$ cat src/rtl/sram_arb.sv
// sram_arb: two-requester arbiter/sequencer for a shared simple-dual-port SRAM.
// The write and read ports are arbitrated independently, each by its own
// round-robin pointer. Read data returns one cycle after the grant. A write
// granted in the same cycle to the same address is forwarded to the read.
module sram_arb #(
    parameter int unsigned DWIDTH = 24,
    parameter int unsigned AWIDTH = 6
) (
    input  logic              clk,
    input  logic              rst,
    input  logic              a_req,
    input  logic              a_we,
    input  logic [AWIDTH-1:0] a_addr,
    input  logic [DWIDTH-1:0] a_wdata,
    output logic              a_gnt,
    output logic              a_rvalid,
    output logic [DWIDTH-1:0] a_rdata,
    input  logic              b_req,
    input  logic              b_we,
    input  logic [AWIDTH-1:0] b_addr,
    input  logic [DWIDTH-1:0] b_wdata,
    output logic              b_gnt,
    output logic              b_rvalid,
    output logic [DWIDTH-1:0] b_rdata,
    output logic              sram_we,
    output logic [AWIDTH-1:0] sram_addr_w,
    output logic [DWIDTH-1:0] sram_data_i,
    output logic [AWIDTH-1:0] sram_addr_r,
    input  logic [DWIDTH-1:0] sram_data_o
);

    // Round-robin pointers (0 = A favoured, 1 = B favoured) and read pipeline state
    logic              wr_pri;
    logic              rd_pri;
    logic              rd_v;
    logic              rd_id;
    logic              fwd;
    logic [DWIDTH-1:0] fwd_data;

    // Contender flags and per-port grants
    logic wr_a, wr_b, rd_a, rd_b;
    logic wg_a, wg_b, rg_a, rg_b;
    logic wr_any, rd_any, wr_cont, rd_cont, hit;

    // Independent write/read arbitration: sole contender wins, a tie goes to the pointer
    always_comb begin
        wr_a    = a_req & a_we;
        wr_b    = b_req & b_we;
        rd_a    = a_req & ~a_we;
        rd_b    = b_req & ~b_we;
        wg_a    = wr_a & (~wr_b | ~wr_pri);
        wg_b    = wr_b & (~wr_a |  wr_pri);
        rg_a    = rd_a & (~rd_b | ~rd_pri);
        rg_b    = rd_b & (~rd_a |  rd_pri);
        wr_any  = wg_a | wg_b;
        rd_any  = rg_a | rg_b;
        wr_cont = wr_a & wr_b;
        rd_cont = rd_a & rd_b;
    end

    // SRAM port steering; idle ports park on requester A's address/data
    always_comb begin
        a_gnt       = wg_a | rg_a;
        b_gnt       = wg_b | rg_b;
        sram_we     = wr_any;
        sram_addr_w = wg_b ? b_addr  : a_addr;
        sram_data_i = wg_b ? b_wdata : a_wdata;
        sram_addr_r = rg_b ? b_addr  : a_addr;
        hit         = rd_any & wr_any & (sram_addr_r == sram_addr_w);
    end

    // Pointer update on contended grants plus read-return/forward pipeline
    always_ff @(posedge clk or posedge rst) begin
        if (rst) begin
            wr_pri   <= 1'b0;
            rd_pri   <= 1'b0;
            rd_v     <= 1'b0;
            rd_id    <= 1'b0;
            fwd      <= 1'b0;
            fwd_data <= '0;
        end else begin
            if (wr_cont) begin
                wr_pri <= ~wr_pri;
            end
            if (rd_cont) begin
                rd_pri <= ~rd_pri;
            end
            rd_v  <= rd_any;
            rd_id <= rg_b;
            fwd   <= hit;
            if (hit) begin
                fwd_data <= sram_data_i;
            end
        end
    end

    // Read return: one shared data bus, valid steered to the requester that was granted
    always_comb begin
        a_rvalid = rd_v & ~rd_id;
        b_rvalid = rd_v &  rd_id;
        a_rdata  = fwd ? fwd_data : sram_data_o;
        b_rdata  = fwd ? fwd_data : sram_data_o;
    end

endmodule

$ cat config.mk
export PLATFORM = ihp-sg13g2
export DESIGN_NAME = sram_arb
export DESIGN_NICKNAME = d
export VERILOG_FILES = /design/src/rtl/sram_arb.sv
export SDC_FILE = /design/constraint.sdc
export NUM_CORES = 1
export LEC_CHECK = 0
export BUFFER_PORTS_ARGS = -buffer_cell sg13g2_buf_2
export CELL_PAD_IN_SITES_DETAIL_PLACEMENT = 0
export CELL_PAD_IN_SITES_GLOBAL_PLACEMENT = 1
export CORE_MARGIN = 22
export CORE_UTILIZATION = 28
export CTS_CLUSTER_SIZE = 6
export DETAILED_ROUTE_END_ITERATION = 16
export PLACE_DENSITY = 0.87
export SLEW_MARGIN = 20
export SYNTH_ARGS = -nofsm -noshare
export SYNTH_HDL_FRONTEND = slang
export SYNTH_SLANG_ARGS = --single-unit
$ cat constraint.sdc
create_clock -name clk -period 1 [get_ports clk]
set_clock_uncertainty 0.1 [all_clocks]
set_input_delay 0.1 -clock clk [delete_from_list [all_inputs] [get_ports clk]]
set_output_delay 0.1 -clock clk [all_outputs]
set_load 0.03 [all_outputs]
$ cat ihp-sg13g2_excerpts/config.mk
# From ihp-sg13g2/config.mk (excerpt)
# The design's config.mk overrides what is set with ?=.
export DONT_USE_CELLS += \
sg13g2_lgcp_1 \
sg13g2_sighold \
sg13g2_slgcp_1 \
sg13g2_dfrbp_2
export CORE_MARGIN ?= 17.5
export PLACE_DENSITY ?= 0.65
export MIN_ROUTING_LAYER    ?= Metal2
export MAX_ROUTING_LAYER    ?= Metal5
$ cat ihp-sg13g2_excerpts/tech.lef
# From ihp-sg13g2/lef/sg13g2_tech.lef (excerpt)
LAYER Metal2
  TYPE ROUTING ;
  DIRECTION VERTICAL ;
  PITCH 0.48 ;
  WIDTH 0.20 ;
END Metal2
LAYER Metal3
  TYPE ROUTING ;
  DIRECTION HORIZONTAL ;
  PITCH 0.42 ;
  WIDTH 0.20 ;
END Metal3
LAYER Metal4
  TYPE ROUTING ;
  DIRECTION VERTICAL ;
  PITCH 0.48 ;
  WIDTH 0.20 ;
END Metal4
LAYER Metal5
  TYPE ROUTING ;
  DIRECTION HORIZONTAL ;
  PITCH 0.42 ;
  WIDTH 0.20 ;
END Metal5
# From ihp-sg13g2/lef/sg13g2_stdcell.lef (excerpt)
SITE CoreSite
  CLASS CORE ;
  SIZE 0.48 BY 3.78 ;
END CoreSite
$ cat ihp-sg13g2_excerpts/setRC.tcl
# From ihp-sg13g2/setRC.tcl (excerpt)
# Resistance in kohm and capacitance in pF, per um of wire. Final timing uses extracted values instead.
set_layer_rc -layer Metal2 -resistance 2.53519E-03 -capacitance 1.69121E-04
set_layer_rc -layer Metal3 -resistance 1.54329E-03 -capacitance 1.82832E-04
set_layer_rc -layer Metal4 -resistance 6.31424E-04 -capacitance 1.66454E-04
set_layer_rc -layer Metal5 -resistance 6.84051E-04 -capacitance 8.57431E-05
set_wire_rc -signal -resistance 2.07259E-03 -capacitance 1.73072E-04
set_wire_rc -clock -resistance 2.48603E-03 -capacitance 1.44812E-04
$ cat ihp-sg13g2_excerpts/cells.lib
/* An excerpt, not the whole library; the values are those that the flow read. It holds, for a
   selection of cell families, the type with the most total area after synthesis of the first run.
   It also covers part of the worst setup path after synthesis of the first run. Delay tables are
   given for some arcs of that path, cut to the rows and columns near its slews and loads. Further
   tables are examples, with their first few index points only. Other cells, attributes and tables
   are omitted. */
/* ihp-sg13g2/lib/sg13g2_stdcell_typ_1p20V_25C.lib */
library (sg13g2_stdcell_typ_1p20V_25C) {
  delay_model : table_lookup;
  capacitive_load_unit (1,pf);
  leakage_power_unit : "1pW";
  time_unit : "1ns";
  voltage_unit : "1V";
  nom_temperature : 25;
  nom_voltage : 1.2;
  operating_conditions (sg13g2_stdcell_typ_1p20V_25C) {
    process : 1;
    temperature : 25;
    voltage : 1.2;
  }
  power_lut_template (POWER_7x7ds1) {
    variable_1 : input_transition_time;
    variable_2 : total_output_net_capacitance;
  }
  lu_table_template (TIMING_DELAY_7x7ds1) {
    variable_1 : input_net_transition;
    variable_2 : total_output_net_capacitance;
  }
  power_lut_template (passive_POWER_7x1ds1) {
    variable_1 : input_transition_time;
  }
  cell (sg13g2_buf_1) {
    area : 7.2576;
    cell_leakage_power : 110.317;
    pin (X) {
      direction : "output";
      function : "A";
    }
    pin (A) {
      direction : "input";
      capacitance : 0.00226339;
    }
  }
  cell (sg13g2_buf_4) {
    area : 14.5152;
    pin (X) {
      direction : "output";
      function : "A";
      timing () {
        related_pin : "A";
        timing_sense : positive_unate;
        timing_type : combinational;
        cell_rise (TIMING_DELAY_7x7ds1) {
          index_1 ("0.0186, 0.0966");
          index_2 ("0.001, 0.0936");
          values ( \
            "0.0708627, 0.146472", \
            "0.112562, 0.189354" \
          );
        }
      }
    }
    pin (A) {
      direction : "input";
      capacitance : 0.00370215;
    }
  }
  cell (sg13g2_dfrbpq_1) {
    area : 48.9888;
    cell_leakage_power : 510.516;
    pin (Q) {
      direction : "output";
      function : "IQ";
      timing () {
        related_pin : "CLK";
        timing_sense : non_unate;
        timing_type : rising_edge;
        cell_fall (TIMING_DELAY_7x7ds1) {
          index_1 ("0.0186, 0.0966");
          index_2 ("0.001, 0.0234, 0.039");
          values ( \
            "0.154285, 0.209118, 0.243731", \
            "0.191894, 0.246853, 0.281603" \
          );
        }
      }
    }
    pin (CLK) {
      direction : "input";
      capacitance : 0.00276968;
      internal_power () {
        rise_power (passive_POWER_7x1ds1) {
          index_1 ("0.0186, 0.0966, 0.174");
          values ( \
            "0.0110468, 0.0106605, 0.0106869" \
          );
        }
      }
    }
    pin (D) {
      direction : "input";
      capacitance : 0.00141962;
    }
    pin (RESET_B) {
      direction : "input";
      capacitance : 0.00508666;
    }
    ff (IQ,IQN) {
      clear : "RESET_B'";
      clocked_on : "CLK";
      next_state : "D";
    }
  }
  cell (sg13g2_mux2_1) {
    area : 18.144;
    cell_leakage_power : 246.339;
    pin (X) {
      direction : "output";
      function : "(!S*A0)+(S*A1)";
      internal_power () {
        related_pin : "S";
        rise_power (POWER_7x7ds1) {
          index_1 ("0.0186, 0.0966, 0.174");
          index_2 ("0.001, 0.0234, 0.039");
          values ( \
            "0.00907677, 0.00945737, 0.00948487", \
            "0.00898543, 0.00934673, 0.00940513", \
            "0.00895423, 0.00924473, 0.00930633" \
          );
        }
      }
    }
    pin (A0) {
      direction : "input";
      capacitance : 0.00278055;
    }
    pin (A1) {
      direction : "input";
      capacitance : 0.00288461;
    }
    pin (S) {
      direction : "input";
      capacitance : 0.00505031;
    }
  }
  cell (sg13g2_mux2_2) {
    area : 19.9584;
    pin (X) {
      direction : "output";
      function : "(!S*A0)+(S*A1)";
      timing () {
        related_pin : "A0";
        timing_sense : positive_unate;
        timing_type : combinational;
        cell_fall (TIMING_DELAY_7x7ds1) {
          index_1 ("0.0186, 0.0966, 0.174");
          index_2 ("0.001, 0.0468, 0.078");
          values ( \
            "0.117344, 0.205617, 0.244768", \
            "0.150593, 0.239095, 0.278648", \
            "0.178231, 0.268842, 0.30834" \
          );
        }
      }
    }
    pin (A0) {
      direction : "input";
      capacitance : 0.00277208;
    }
    pin (A1) {
      direction : "input";
      capacitance : 0.00287527;
    }
    pin (S) {
      direction : "input";
      capacitance : 0.00504218;
    }
  }
  cell (sg13g2_nand3b_1) {
    area : 12.7008;
    pin (Y) {
      direction : "output";
      function : "!(!A_N*B*C)";
      timing () {
        related_pin : "A_N";
        timing_sense : positive_unate;
        timing_type : combinational;
        cell_fall (TIMING_DELAY_7x7ds1) {
          index_1 ("0.0186, 0.0966");
          index_2 ("0.001, 0.0234");
          values ( \
            "0.0761481, 0.214057", \
            "0.107709, 0.245637" \
          );
        }
      }
    }
    pin (A_N) {
      direction : "input";
      capacitance : 0.00222256;
    }
    pin (B) {
      direction : "input";
      capacitance : 0.00297309;
    }
    pin (C) {
      direction : "input";
      capacitance : 0.00298984;
    }
  }
}
== After elaboration in Yosys (flattened, before gate mapping) ==
Cells that the tools add are included.

* Word-level logic and storage cells: 42
* Output and inout port bits: 89
* Bits of input ports: 90
* Register bits after elaboration: 29

* Equal/unequal tests: 1
* Mux-type cells: 4
* Bitwise gates (word level): 31

{| class="wikitable"
|+ Operators by type and width
! cell !! count
|-
| $mux 24 || 2
|-
| $and 1x1->1 || 14
|-
| $mux 6 || 2
|-
| $not 1->1 || 9
|-
| $or 1x1->1 || 8
|-
| $eq 6x6->1 || 1
|}

== Depth between registers and ports, before layout ==
Gate-level depths: netlist of the first run.

* Depth in word-level cells: 8
* Mapped depth: 6
* Mapped depth without buffers: 4

== Least setup slack after synthesis of the first run ==
OpenSTA, ideal clock, no wires.

* Kind: register -> register
* Start: register wr_pri
* End: register fwd_data[14]
* Arrival: 943 ps
* Data required time: 776 ps
* Path buffers: 2
* Clock period less this slack: 1166 ps
* Setup slack: -166 ps
* Library setup time: 124 ps
* Stages on the path, launching flop included: 7
* Path through: dfrbpq_1 -> nand3b_1 -> nand3_1 -> buf_4 -> buf_4 -> mux2_1 -> mux2_2

* Elaborated cells on any way between the ends: 11
* Those cells by class: 1 x eq/ne; 2 x mux; 8 x bitwise

{| class="wikitable"
|+ RTL lines
! element !! RTL line !! RTL
|-
| from (decl) || 33 || <nowiki>logic wr_pri;</nowiki>
|-
| from (signal assigned) || 83 || <nowiki>wr_pri <= ~wr_pri;</nowiki>
|-
| $or 1x1->1 || 52 || <nowiki>wg_b = wr_b & (~wr_a | wr_pri);</nowiki>
|-
| $and 1x1->1 || 52 ||
|-
| $mux 24 || 67 || <nowiki>sram_data_i = wg_b ? b_wdata : a_wdata;</nowiki>
|-
| named net sram_data_i[14] || 27 || <nowiki>output logic [DWIDTH-1:0] sram_data_i,</nowiki>
|-
| to (signal assigned) || 92 || <nowiki>fwd_data <= sram_data_i;</nowiki>
|-
| to (decl) || 38 || <nowiki>logic [DWIDTH-1:0] fwd_data;</nowiki>
|}

The timed path passes the listed nets, and every way through them passes these cells.
A chain may end at the register's enable or synchronous reset.

== Worst setup path after layout of the first run ==
* Start: register wr_pri
* End: output port sram_data_i[12]

* Word-level cells in the longest chain between the ends: 3

{| class="wikitable"
|+ RTL lines
! element !! RTL line
|-
| $or 1x1->1 || 52
|-
| $and 1x1->1 || 52
|-
| $mux 24 || 67
|-
| to (decl) || 27
|}

No other way between the ends.

== Use of the excerpt's cells after synthesis of the first run ==
{| class="wikitable"
|+ Instances and area
! library cell !! count !! total area (um^2)
|-
| dfrbpq_1 || 29 || 1420.7
|-
| mux2_1 || 77 || 1397.1
|-
| buf_1 || 28 || 203.2
|-
| mux2_2 || 7 || 139.7
|-
| buf_4 || 5 || 72.6
|-
| nand3b_1 || 2 || 25.4
|-
| other types (15) || 33 || 415.4
|-
| all cells || 181 || 3674.1
|}

== Slew, load and delay along the worst setup path after synthesis of the first run ==
OpenSTA, ideal clock, no wires.

* Kind: register -> register
* Clock arrival at the launching flip-flop: 0.0000 ns

{| class="wikitable"
|+ Arcs
! library cell !! pins !! edges !! input slew (ns) !! fanout !! load (pF) !! arc delay (ns) !! output arrival (ns)
|-
| dfrbpq_1 || CLK -> Q || rise -> fall || 0.0000 || 3 || 0.0107 || 0.1691 || 0.1691
|-
| nand3b_1 || A_N -> Y || fall -> fall || 0.0424 || 1 || 0.0029 || 0.0972 || 0.2664
|-
| nand3_1 || C -> Y || fall -> rise || 0.0521 || 1 || 0.0039 || 0.0534 || 0.3197
|-
| buf_4 || A -> X || rise -> rise || 0.0419 || 4 || 0.0167 || 0.0962 || 0.4159
|-
| buf_4 || A -> X || rise -> rise || 0.0349 || 10 || 0.0510 || 0.1205 || 0.5364
|-
| mux2_1 || S -> X || rise -> fall || 0.0669 || 2 || 0.0327 || 0.2470 || 0.7834
|-
| mux2_2 || A0 -> X || fall -> fall || 0.1187 || 1 || 0.0014 || 0.1593 || 0.9427
|}

* Arrival: 0.9427 ns
* Data required time: 0.7764 ns
* Setup slack: -0.1663 ns

==> summary.md, run 1 <==
| Metric | Value |
|---|---|
| Worst hold path type | `primary input to flop` |
| Least-Margin Pin Slew | `210 ps` |
| Wirelength per Cell | `32.0 um` |
| Worst slew margin | `0.916` |
| Tap cells | `0` |
| Area grow syn2layout | `88.2%` |
| Root buffer cell | `buf_4` |
| R2R Setup Slk | `-270 ps` |
| Cell mode on critical path | `buf_8` |
| Vias in the first global route | `2,198` |
| Fin. max-slew vios | `0` |
| Compound-Gate Fraction of Synth Area | `0.00837` |
| CTS tree | `built` |
| Initial antenna violation count | `0` |
| GRT Residual Overflow | `0` |
| Max Freq | `0.773 GHz` |
| WHS Endpoint | `rd_v` |
| Worst path cell trace | `nand3b_1, nand3_1, buf_2, buf_8, buf_8, mux2_2, buf_8` |
| DP Wirelength | `10.0 mm` |
| Final Core Density | `0.534` |
| Failing checks | `setup timing` |
| Clock buffer depth | `2` |
| FF+latch count, synth | `29` |
| Synth warn | `1` |
| Placed instance area | `0.00541 sq mm` |
| CP bufs+invs | `4` |
| Max_cap viols | `0` |
| Register area share after synthesis | `0.387` |
| Total I/O pin count | `179` |
| Largest family of logic cells by synthesized area | `multiplexers` |
| Clk sinks | `29` |
| Final hold vios | `0` |
| Setup-failing EPs final | `110` |
| Share of cells above drive strength 1 | `0.646` |
| Path depth of the worst reg2reg path | `9` |
| Post-synthesis xor/xnor area fraction | `0.0316` |
| Core ar. | `0.0130 sq mm` |
| Reg2reg start | `wr_pri` |
| Clock transition at the registers of the reported paths | `30 ps` |
| Synth cell types | `21` |
| DRT Wirelength | `13.3 mm` |
| Netlist Area Pre-Place | `0.00367 sq mm` |
| Global placer's final weighted congestion | `0.635` |
| Final period utilization | `1.29` |
| Period minus WS final | `1290 ps` |
| Initial cell density of the core | `0.284` |
| Post-Syn Area per Cell | `20.3 sq um` |
| Cell family with most CP delay | `buffers and inverters` |
| FP Rows | `30` |
| Critical Path RT | `800 ps` |
| Final nets | `504` |
| End of the worst register-to-register path | `fwd_data[6]` |
| Cells after Synth | `181` |
| Vias | `2,024` |
| CTS Hold Buffers Added | `0` |
| TritonRoute pass-1 iters | `4` |
| Total track usage | `0.0677` |
| CP max-delay cell | `dfrbpq_1` |
| Critical hold path startpoint | `a_req` |
| Clock Latency Late Sink | `210 ps` |
| Fin worst setup slack | `-293 ps` |
| First-pass GRT wire length | `18.3 mm` |
| Register Area | `0.00142 sq mm` |
| Die X | `159 um` |
| Post-synthesis simple-gate area fraction | `0.0494` |
| Buffers on Ports | `178` |
| Worst Hold Depth | `4` |
| N_diodes | `0` |
| Fillers | `706` |
| RSZ-0062 raised after global routing | `true` |
| CP peak stage delay | `180 ps` |
| Peak supply drop | `4.85 mV` |
| CTS Buf Count | `9` |
| Setup_tns | `-15,910 ps` |
| Multi-input logic area | `0.00195 sq mm` |
| Pins over their fanout limit | `0` |
| Die area | `0.0251 sq mm` |
| CP startpoint kind | `flop` |
| Cell Pwr Density | `537 mW/mm^2` |
| Critical-path maximum fanout | `8` |
| CP endpoint kind | `output port` |
| Pin count of the biggest net entering global routing | `9` |
| Leakage | `0.456 uW` |
| Status | `finished with violations` |
| H-Tree Depth | `3` |
| Final instance area | `0.00692 sq mm` |
| Initial DRC Count | `83` |
| Tot Pwr | `3720 uW` |
| Crit Path Category | `flop to output port` |
| Mux contribution to synthesized area | `0.418` |
| Worst EP arrival | `1090 ps` |
| Final antenna-violating net count | `0` |
| Vias per cell | `4.88` |
| DRC Markers | `0` |
| Die Y | `159 um` |
| Syn Nets | `271` |
==> per-layer routing <==
metal	track usage	vias to the layer above	routed length (um)
Metal3	0.108	8	5570
Metal2	0.170	904	7670
Metal5	0	-	0
Metal1	-	1112	-
Metal4	0	0	38
==> Yosys cell counts <==
cell	count	area (sq um)
mux2_1	77	1400
dfrbpq_1	29	1420
buf_1	28	203
mux2_2	7	140
buf_4	5	72.6
inv_1	4	21.8
xnor2_1	4	58.1
xor2_1	4	58.1
and2_1	3	27.2
nand2b_1	3	27.2
a22oi_1	2	21.7
buf_16	2	90.7
nand2_1	2	14.5
nand3b_1	2	25.4
nand4_1	2	21.8
nor2b_1	2	18.1
nand3_1	1	9.07
nor2_1	1	7.26
nor3_1	1	9.07
nor4_2	1	21.8
o21ai_1	1	9.07
==> per-stage QoR <==
stage | hold slack (ps) | cells | setup WS [ps]
finish | 74.5 | 415 | -293
global route | 80.3 | 415 | -384
CTS | 66.7 | 399 | -308
detailed placement | 213 | 365 | -205
global placement | 210 | 365 | -183
floorplan | 120 | 181 | -93.7
==> power breakdown <==
group	internal [uW]	total [uW]	switching, uW
Sequential	1750	1790	43.1
Combinational	765	1320	558
Clock	337	601	264
Total	2850	3720	866
==> cells by family after synthesis <==
| group | Yosys count |
|---|---|
| buffers and inverters | 39 |
| muxes | 84 |
| DFF | 29 |
| and+or+nand+nor | 18 |
| AOI/OAI and AO/OA | 3 |
| xor gates and xnor gates | 8 |
==> layout by cell type, fill, tap and decap left out, types with 2 or more instances in the layout <==
master and instances:
nand3b_1 2, buf_2 102, a22oi_1 2, mux2_2 49, nand2b_1 3, nor2b_1 2, mux2_1 35, and2_1 3
buf_1 50, buf_8 49, xor2_1 4, dfrbpq_1 28, buf_4 61, nand4_1 2, buf_16 4, xnor2_1 4
inv_1 7
==> cell type report <==
class / count / area share
Inverter: 4 / 0.00315
Sequential cell: 29 / 0.206
Clock inverter: 3 / 0.00236
Timing Repair Buffer: 257 / 0.489
Clock buffer: 9 / 0.0189
Multi-Input combinational cell: 113 / 0.281
==> state kept, by name, summed over array words and instances, names as in the netlist <==
| register | flops |
|---|---|
| wr_pri | 1 |
| rd_id | 1 |
| fwd | 1 |
| rd_v | 1 |
| fwd_data | 24 |
| rd_pri | 1 |
==> worst min-delay path, cell delays in order <==
cell,delay (ps)
buf_2,80
nand2b_1,60
buf_1,70
nand2b_1,50
==> timing repair <==
item	in CTS	in global routing
resized for setup	132	31
setup endpoints to repair	110	110
pin swaps	1	0
endpoints found under the hold margin	0	0
setup buffers	22	21
cloned	0	0
==> worst max-delay path by stage <==
stage / startpoint / to / slack, ps / cells past startpoint
after CTS: wr_pri / sram_data_i[19] / -310 / 7
final: wr_pri / sram_data_i[12] / -290 / 7
after floorplan: wr_pri / fwd_data[14] / -90 / 6
after global placement: wr_pri / sram_addr_w[1] / -180 / 6
after global routing: wr_pri / sram_data_i[12] / -380 / 7
after detailed placement: wr_pri / sram_addr_w[1] / -200 / 6
Power figures use the tool's default switching activity.
==> run 2: changes to the inputs <==
Settings changed: CELL_PAD_IN_SITES_DETAIL_PLACEMENT 0 to 2, CELL_PAD_IN_SITES_GLOBAL_PLACEMENT 1 to 2, CORE_MARGIN 22 to 24, CORE_UTILIZATION 28 to 22, PLACE_DENSITY 0.87 to 0.86.
==> summary.md, run 2 (synthesis gave the netlist of run 1 again) <==
| Metric | Value |
|---|---|
| Period minus WS final | `1300 ps (was 1290 ps)` |
| Area grow syn2layout | `85.5% (was 88.2%)` |
| Initial cell density of the core | `0.228 (was 0.284)` |
| CTS Buf Count | `9 (unchanged)` |
| Clk sinks | `29 (unchanged)` |
| Total I/O pin count | `179 (unchanged)` |
| Buffers on Ports | `178 (unchanged)` |
| Vias | `1,973 (was 2,024)` |
| Vias per cell | `4.99 (was 4.88)` |
| Pin count of the biggest net entering global routing | `9 (unchanged)` |
| Core ar. | `0.0161 sq mm (was 0.0130 sq mm)` |
| Global placer's final weighted congestion | `0.621 (was 0.635)` |
| Failing checks | `setup timing (unchanged)` |
| End of the worst register-to-register path | `fwd_data[8] (was fwd_data[6])` |
| Reg with most FFs | `fwd_data (unchanged)` |
| Max Freq | `0.769 GHz (was 0.773 GHz)` |
| Die area | `0.0314 sq mm (was 0.0251 sq mm)` |
| Total track usage | `0.0630 (was 0.0677)` |
| Clock transition at the registers of the reported paths | `40 ps (was 30 ps)` |
| Final nets | `484 (was 504)` |
| Tap cells | `0 (unchanged)` |
| Path depth of the worst reg2reg path | `7 (was 9)` |
| Pins over their fanout limit | `0 (unchanged)` |
| CTS Hold Buffers Added | `0 (unchanged)` |
| DRT Wirelength | `15.2 mm (was 13.3 mm)` |
| Fillers | `1,024 (was 706)` |
| Peak supply drop | `8.84 mV (was 4.85 mV)` |
| WL Metal4 | `26 um (was 38 um)` |
| CTS tree | `built (unchanged)` |
| Metal3 wire length | `6.29 mm (was 5.57 mm)` |
| Worst EP arrival | `1100 ps (was 1090 ps)` |
| DP Wirelength | `12.6 mm (was 10.0 mm)` |
| Max_cap viols | `0 (unchanged)` |
| Cell Pwr Density | `545 mW/mm^2 (was 537 mW/mm^2)` |
| Setup-failing EPs final | `110 (unchanged)` |
| Wirelength per Cell | `38.5 um (was 32.0 um)` |
| CP bufs+invs | `3 (was 4)` |
| Top layer reached by signal wires | `Metal4 (unchanged)` |
| Leakage | `0.653 uW (was 0.456 uW)` |
| Final Core Density | `0.423 (was 0.534)` |
| Reg2reg start | `wr_pri (unchanged)` |
| Die X | `177 um (was 159 um)` |
| Final hold vios | `0 (unchanged)` |
| Share of cells above drive strength 1 | `0.681 (was 0.646)` |
| Vias in the first global route | `2,302 (was 2,198)` |
| CP max-delay cell | `mux2_2 (was dfrbpq_1)` |
| Commonest cells after routing, fill and taps aside | `buf_2 (98), buf_4 (58), buf_8 (53), mux2_2 (52), buf_1 (33) (was buf_2 (102), buf_4 (61), buf_1 (50), mux2_2 (49), buf_8 (49))` |
| Final antenna-violating net count | `0 (unchanged)` |
| CP startpoint kind | `flop (unchanged)` |
| First-pass GRT wire length | `20.6 mm (was 18.3 mm)` |
| Wl on Metal2 | `8.88 mm (was 7.67 mm)` |
| Worst path cell trace | `nand3b_1, nand3_1, buf_4, buf_8, mux2_2, buf_4 (was nand3b_1, nand3_1, buf_2, buf_8, buf_8, mux2_2, buf_8)` |
| Largest register FFs | `24 (unchanged)` |
| CP endpoint kind | `output port (unchanged)` |
| Least-Margin Pin Slew | `219 ps (was 210 ps)` |
| Clock Latency Late Sink | `220 ps (was 210 ps)` |
| Cell family with most CP delay | `buffers and inverters (unchanged)` |
| RSZ-0062 raised after global routing | `true (unchanged)` |
| Critical-path maximum fanout | `8 (unchanged)` |
| Crit Path Category | `flop to output port (unchanged)` |
| Fin worst setup slack | `-301 ps (was -293 ps)` |
| Fin. max-slew vios | `0 (unchanged)` |
| Die Y | `177 um (was 159 um)` |
| TritonRoute pass-1 iters | `4 (unchanged)` |
| Commonest non-fill, non-tap cell in the layout | `buf_2 (unchanged)` |
| Critical Path RT | `800 ps (about the same)` |
| GRT Residual Overflow | `0 (unchanged)` |
| Clock buffer depth | `2 (unchanged)` |
| CP peak stage delay | `200 ps (was 180 ps)` |
| Initial DRC Count | `57 (was 83)` |
| Worst slew margin | `0.913 (was 0.916)` |
| DP Worst Slack | `-289 ps (was -205 ps)` |
| Root buffer cell | `buf_4 (unchanged)` |
| Worst hold path type | `primary input to asynchronous set/reset pin (was primary input to flop)` |
| R2R Setup Slk | `-190 ps (was -270 ps)` |
| Initial antenna violation count | `0 (unchanged)` |
| Setup_tns | `-16,310 ps (was -15,910 ps)` |
| FP Rows | `33 (was 30)` |
| DRC Markers | `0 (unchanged)` |
| H-Tree Depth | `3 (unchanged)` |
| Cell mode on critical path | `buf_4 (was buf_8)` |
| Tot Pwr | `3710 uW (was 3720 uW)` |
| Final period utilization | `1.30 (was 1.29)` |
| N_diodes | `0 (unchanged)` |
| Status | `finished with violations (unchanged)` |
-- run 2: cell types whose count changed in the layout (fill, tap and decap cells not counted) --
cell	delta
buf_1	-17
buf_2	-4
buf_8	+4
buf_4	-3
mux2_1	-3
mux2_2	+3
dfrbpq_1	-1
dfrbpq_2	+1
-- run 2: metrics by stage --
| stage | area (sq um) | std cells | hold WS (ps) |
|---|---|---|---|
| 4_1_cts | 6490 | 391 | 39.3 |
| 2_1_floorplan | 3850 | 181 | 120 |
| 3_5_place_dp | 5430 | 366 | 211 |
| 5_1_grt | 6810 | 395 | 38.4 |
| 6_report | 6810 | 395 | 39.9 |
| 3_3_place_gp | 5430 | 366 | 209 |
-- run 2: what timing repair did --
item / in CTS / in global routing
endpoints found under the setup margin: 110 / 110
pin swaps: 1 / 0
setup buffers: 13 / 6
resized for setup: 132 / 40
-- run 2: worst max-delay path by stage --
stage | start | end | slack [ps] | cells past startpoint
floorplan | wr_pri | fwd_data[14] | -90 | 6
global placement | wr_pri | sram_addr_w[0] | -230 | 6
detailed placement | wr_pri | sram_addr_w[0] | -290 | 6
CTS | wr_pri | sram_addr_w[0] | -310 | 7
global route | wr_pri | sram_data_i[3] | -400 | 6
finish | wr_pri | sram_data_i[22] | -300 | 6
-- run 2: layout make-up --
cell class	instances	area [sq um]	share of cell area
clock buffer	9	131	0.0192
inverter	4	21.8	0.00319
sequential	29	1420	0.209
clock inverter	3	16.3	0.00240
timing repair buffer	237	3270	0.480
multi-input combinational	113	1950	0.286
-- run 2: layer usage --
| metal | vias to the layer above | GRT usage |
|---|---|---|
| Metal3 | 3 | 0.0941 |
| Metal4 | 0 | 0 |
| Metal5 | - | 0 |
| Metal1 | 1068 | - |
| Metal2 | 902 | 0.166 |
-- run 2: where the power goes --
| group | internal, uW | total, uW | switching [uW] |
|---|---|---|---|
| sequential | 1750 | 1800 | 49.2 |
| clock | 337 | 617 | 280 |
| combinational | 728 | 1290 | 566 |
-- run 2: worst register-to-register path, stage delays in order, from the launching register on --
cell and delay [ps]:
dfrbpq_2 190, nand3b_1 100, nand3_1 70, buf_4 130, buf_8 100, mux2_2 200
buf_1 90, mux2_1 110
==> run 3: changes to the inputs <==
Settings changed: CORE_ASPECT_RATIO set to 1.2.
==> summary.md, run 3 (synthesis gave the netlist of run 1 again) <==
| Metric | Value |
|---|---|
| Clock Latency Late Sink | `220 ps (about the same)` |
| Worst hold path type | `primary input to flop (was primary input to asynchronous set/reset pin)` |
| Clk sinks | `29 (unchanged)` |
| RSZ-0062 raised after global routing | `true (unchanged)` |
| Pint | `2940 uW (was 2820 uW)` |
| Vias per cell | `5.21 (was 4.99)` |
| End of the worst register-to-register path | `fwd_data[11] (was fwd_data[8])` |
| Clock buffer depth | `2 (unchanged)` |
| Least-Margin Pin Slew | `231 ps (was 219 ps)` |
| Final instance area | `0.00726 sq mm (was 0.00681 sq mm)` |
| GRT Residual Overflow | `0 (unchanged)` |
| Pins over their fanout limit | `0 (unchanged)` |
| Root buffer cell | `buf_4 (unchanged)` |
| Reg power frac | `0.463 (was 0.485)` |
| Metal3 wire length | `7.15 mm (was 6.29 mm)` |
| Vias | `2,161 (was 1,973)` |
| Status | `finished with violations (unchanged)` |
| Area grow syn2layout | `97.6% (was 85.5%)` |
| CTS Buf Count | `9 (unchanged)` |
| Wirelength per Cell | `41.2 um (was 38.5 um)` |
| Final hold slack | `37.2 ps (was 39.9 ps)` |
| Initial antenna violation count | `0 (unchanged)` |
| Reg with most FFs | `fwd_data (unchanged)` |
| Failing checks | `setup timing (unchanged)` |
| Sw Ratio | `0.245 (was 0.241)` |
| Crit Path Category | `flop to output port (unchanged)` |
| Initial cell density of the core | `0.230 (was 0.228)` |
| H-Tree Depth | `3 (unchanged)` |
| Clock transition at the registers of the reported paths | `40 ps (about the same)` |
| Fin worst setup slack | `-324 ps (was -301 ps)` |
| Reg2reg start | `wr_pri (unchanged)` |
| Placed instance area | `0.00548 sq mm (was 0.00543 sq mm)` |
| FP Rows | `36 (was 33)` |
| Critical hold path startpoint | `a_we` |
| Die area | `0.0315 sq mm (was 0.0314 sq mm)` |
| First-pass GRT wire length | `23.4 mm (was 20.6 mm)` |
| TritonRoute pass-1 iters | `4 (unchanged)` |
| Share of cells above drive strength 1 | `0.677 (was 0.681)` |
| CTS Hold Buffers Added | `0 (unchanged)` |
| Die Y | `190 um (was 177 um)` |
| CP endpoint kind | `output port (unchanged)` |
| Wl on Metal2 | `9.87 mm (was 8.88 mm)` |
| P_sw | `956 uW (was 895 uW)` |
| Path depth of the worst reg2reg path | `8 (was 7)` |
| Cell Pwr Density | `537 mW/mm^2 (was 545 mW/mm^2)` |
| Initial DRC Count | `112 (was 57)` |
| CTS tree | `built (unchanged)` |
| Critical-path maximum fanout | `6 (was 8)` |
| Die X | `166 um (was 177 um)` |
| Critical Path RT | `800 ps (about the same)` |
| Worst EP arrival | `1120 ps (was 1100 ps)` |
| Fillers | `982 (was 1,024)` |
| Commonest cells after routing, fill and taps aside | `buf_2 (107), buf_8 (65), mux2_2 (50), buf_4 (44), buf_1 (41) (was buf_2 (98), buf_4 (58), buf_8 (53), mux2_2 (52), buf_1 (33))` |
| DP Worst Slack | `-354 ps (was -289 ps)` |
| Global placer's final weighted congestion | `0.619 (was 0.621)` |
| Top layer reached by signal wires | `Metal4 (unchanged)` |
| Peak supply drop | `7.63 mV (was 8.84 mV)` |
| Commonest non-fill, non-tap cell in the layout | `buf_2 (unchanged)` |
| Final hold vios | `0 (unchanged)` |
| Worst Hold Depth | `3` |
| Buffers on Ports | `178 (unchanged)` |
| Max Freq | `0.755 GHz (was 0.769 GHz)` |
| Total I/O pin count | `179 (unchanged)` |
| Final nets | `504 (was 484)` |
| Final antenna-violating net count | `0 (unchanged)` |
| Pin count of the biggest net entering global routing | `9 (unchanged)` |
| Clock network power share | `0.163 (was 0.166)` |
| Fin. max-slew vios | `0 (unchanged)` |
| Logic pwr share | `0.374 (was 0.348)` |
| Max_cap viols | `0 (unchanged)` |
| Largest register FFs | `24 (unchanged)` |
| Worst slew margin | `0.908 (was 0.913)` |
| Core ar. | `0.0160 sq mm (was 0.0161 sq mm)` |
| DRC Markers | `0 (unchanged)` |
| N_diodes | `0 (unchanged)` |
| WHS Endpoint | `rd_pri` |
| Final Core Density | `0.454 (was 0.423)` |
| WL Metal4 | `95 um (was 26 um)` |
| Final period utilization | `1.32 (was 1.30)` |
| Setup-failing EPs final | `110 (unchanged)` |
| DP Wirelength | `13.0 mm (was 12.6 mm)` |
| Leakage | `0.632 uW (was 0.653 uW)` |
| Vias in the first global route | `2,470 (was 2,302)` |
| Period minus WS final | `1320 ps (was 1300 ps)` |
| CP startpoint kind | `flop (unchanged)` |
| R2R Setup Slk | `-220 ps (was -190 ps)` |
| DRT Wirelength | `17.1 mm (was 15.2 mm)` |
| Total track usage | `0.0712 (was 0.0630)` |
| Tap cells | `0 (unchanged)` |
==> run 3: cell types whose count changed in the layout (fill, tap and decap cells not counted), sizes merged <==
cell,previous run,this run
buf,246,266
==> run 3: repair_timing <==
item / 4_1_cts / 5_1_grt
endpoints found under the setup margin: 110 / 110
pin swaps: 2 / 1
resized for setup: 159 / 36
gates cloned: 0 / 0
hold endpoints to repair: 0 / 0
setup buffers: 30 / 13
==> run 3: area by class of cell <==
class	instances	area, sq um	area share
multi-input cells	113	1950	0.268
inverters	4	21.8	0.00300
repair buffers	257	3720	0.512
clock buffers	9	131	0.0180
clock inverters	3	16.3	0.00225
flip-flops and latches	29	1430	0.196
==> run 3: power by group through the flow <==
| stage | clock, uW | sequential [uW] | combinational, uW |
|---|---|---|---|
| finish | 634 | 1800 | 1460 |
| global route | 709 | 1820 | 1530 |
| CTS | 644 | 1800 | 1370 |
| detailed placement | 0 | 1810 | 1020 |
| global placement | 0 | 1810 | 980 |
| floorplan | 0 | 1800 | 620 |
==> run 3: metal layers <==
metal   vias to the layer above  track usage
Metal1                     1107            -
Metal2                     1042        0.188
Metal3                       12        0.106
Metal4                        0            0
Metal5                        -            0
==> run 3: worst max-delay path: stages, from the launching register on <==
cell and delay [ps]:
dfrbpq_2 190, nand3b_1 70, nand3_1 100, buf_8 120, buf_16 80, buf_16 80
mux2_2 160, buf_8 100
==> run 3: worst max path at each step <==
stage                       from              to  slack (ps)  cells past startpoint
final                     wr_pri  sram_data_i[5]        -320                      7
after global routing      wr_pri  sram_data_i[5]        -420                      7
after CTS                 wr_pri  sram_data_i[7]        -330                      7
after detailed placement     fwd     a_rdata[18]        -350                      5
after global placement    wr_pri     fwd_data[6]        -210                      6
after floorplan           wr_pri    fwd_data[14]         -90                      6
==> run 3: through the flow <==
stage / cells / TNS [ps] / total power [uW]
4_1_cts: 411 / -19690 / 3810
3_5_place_dp: 370 / -16510 / 2830
2_1_floorplan: 181 / -1950 / 2420
6_report: 415 / -17940 / 3900
5_1_grt: 415 / -25810 / 4060
3_3_place_gp: 368 / -9470 / 2790
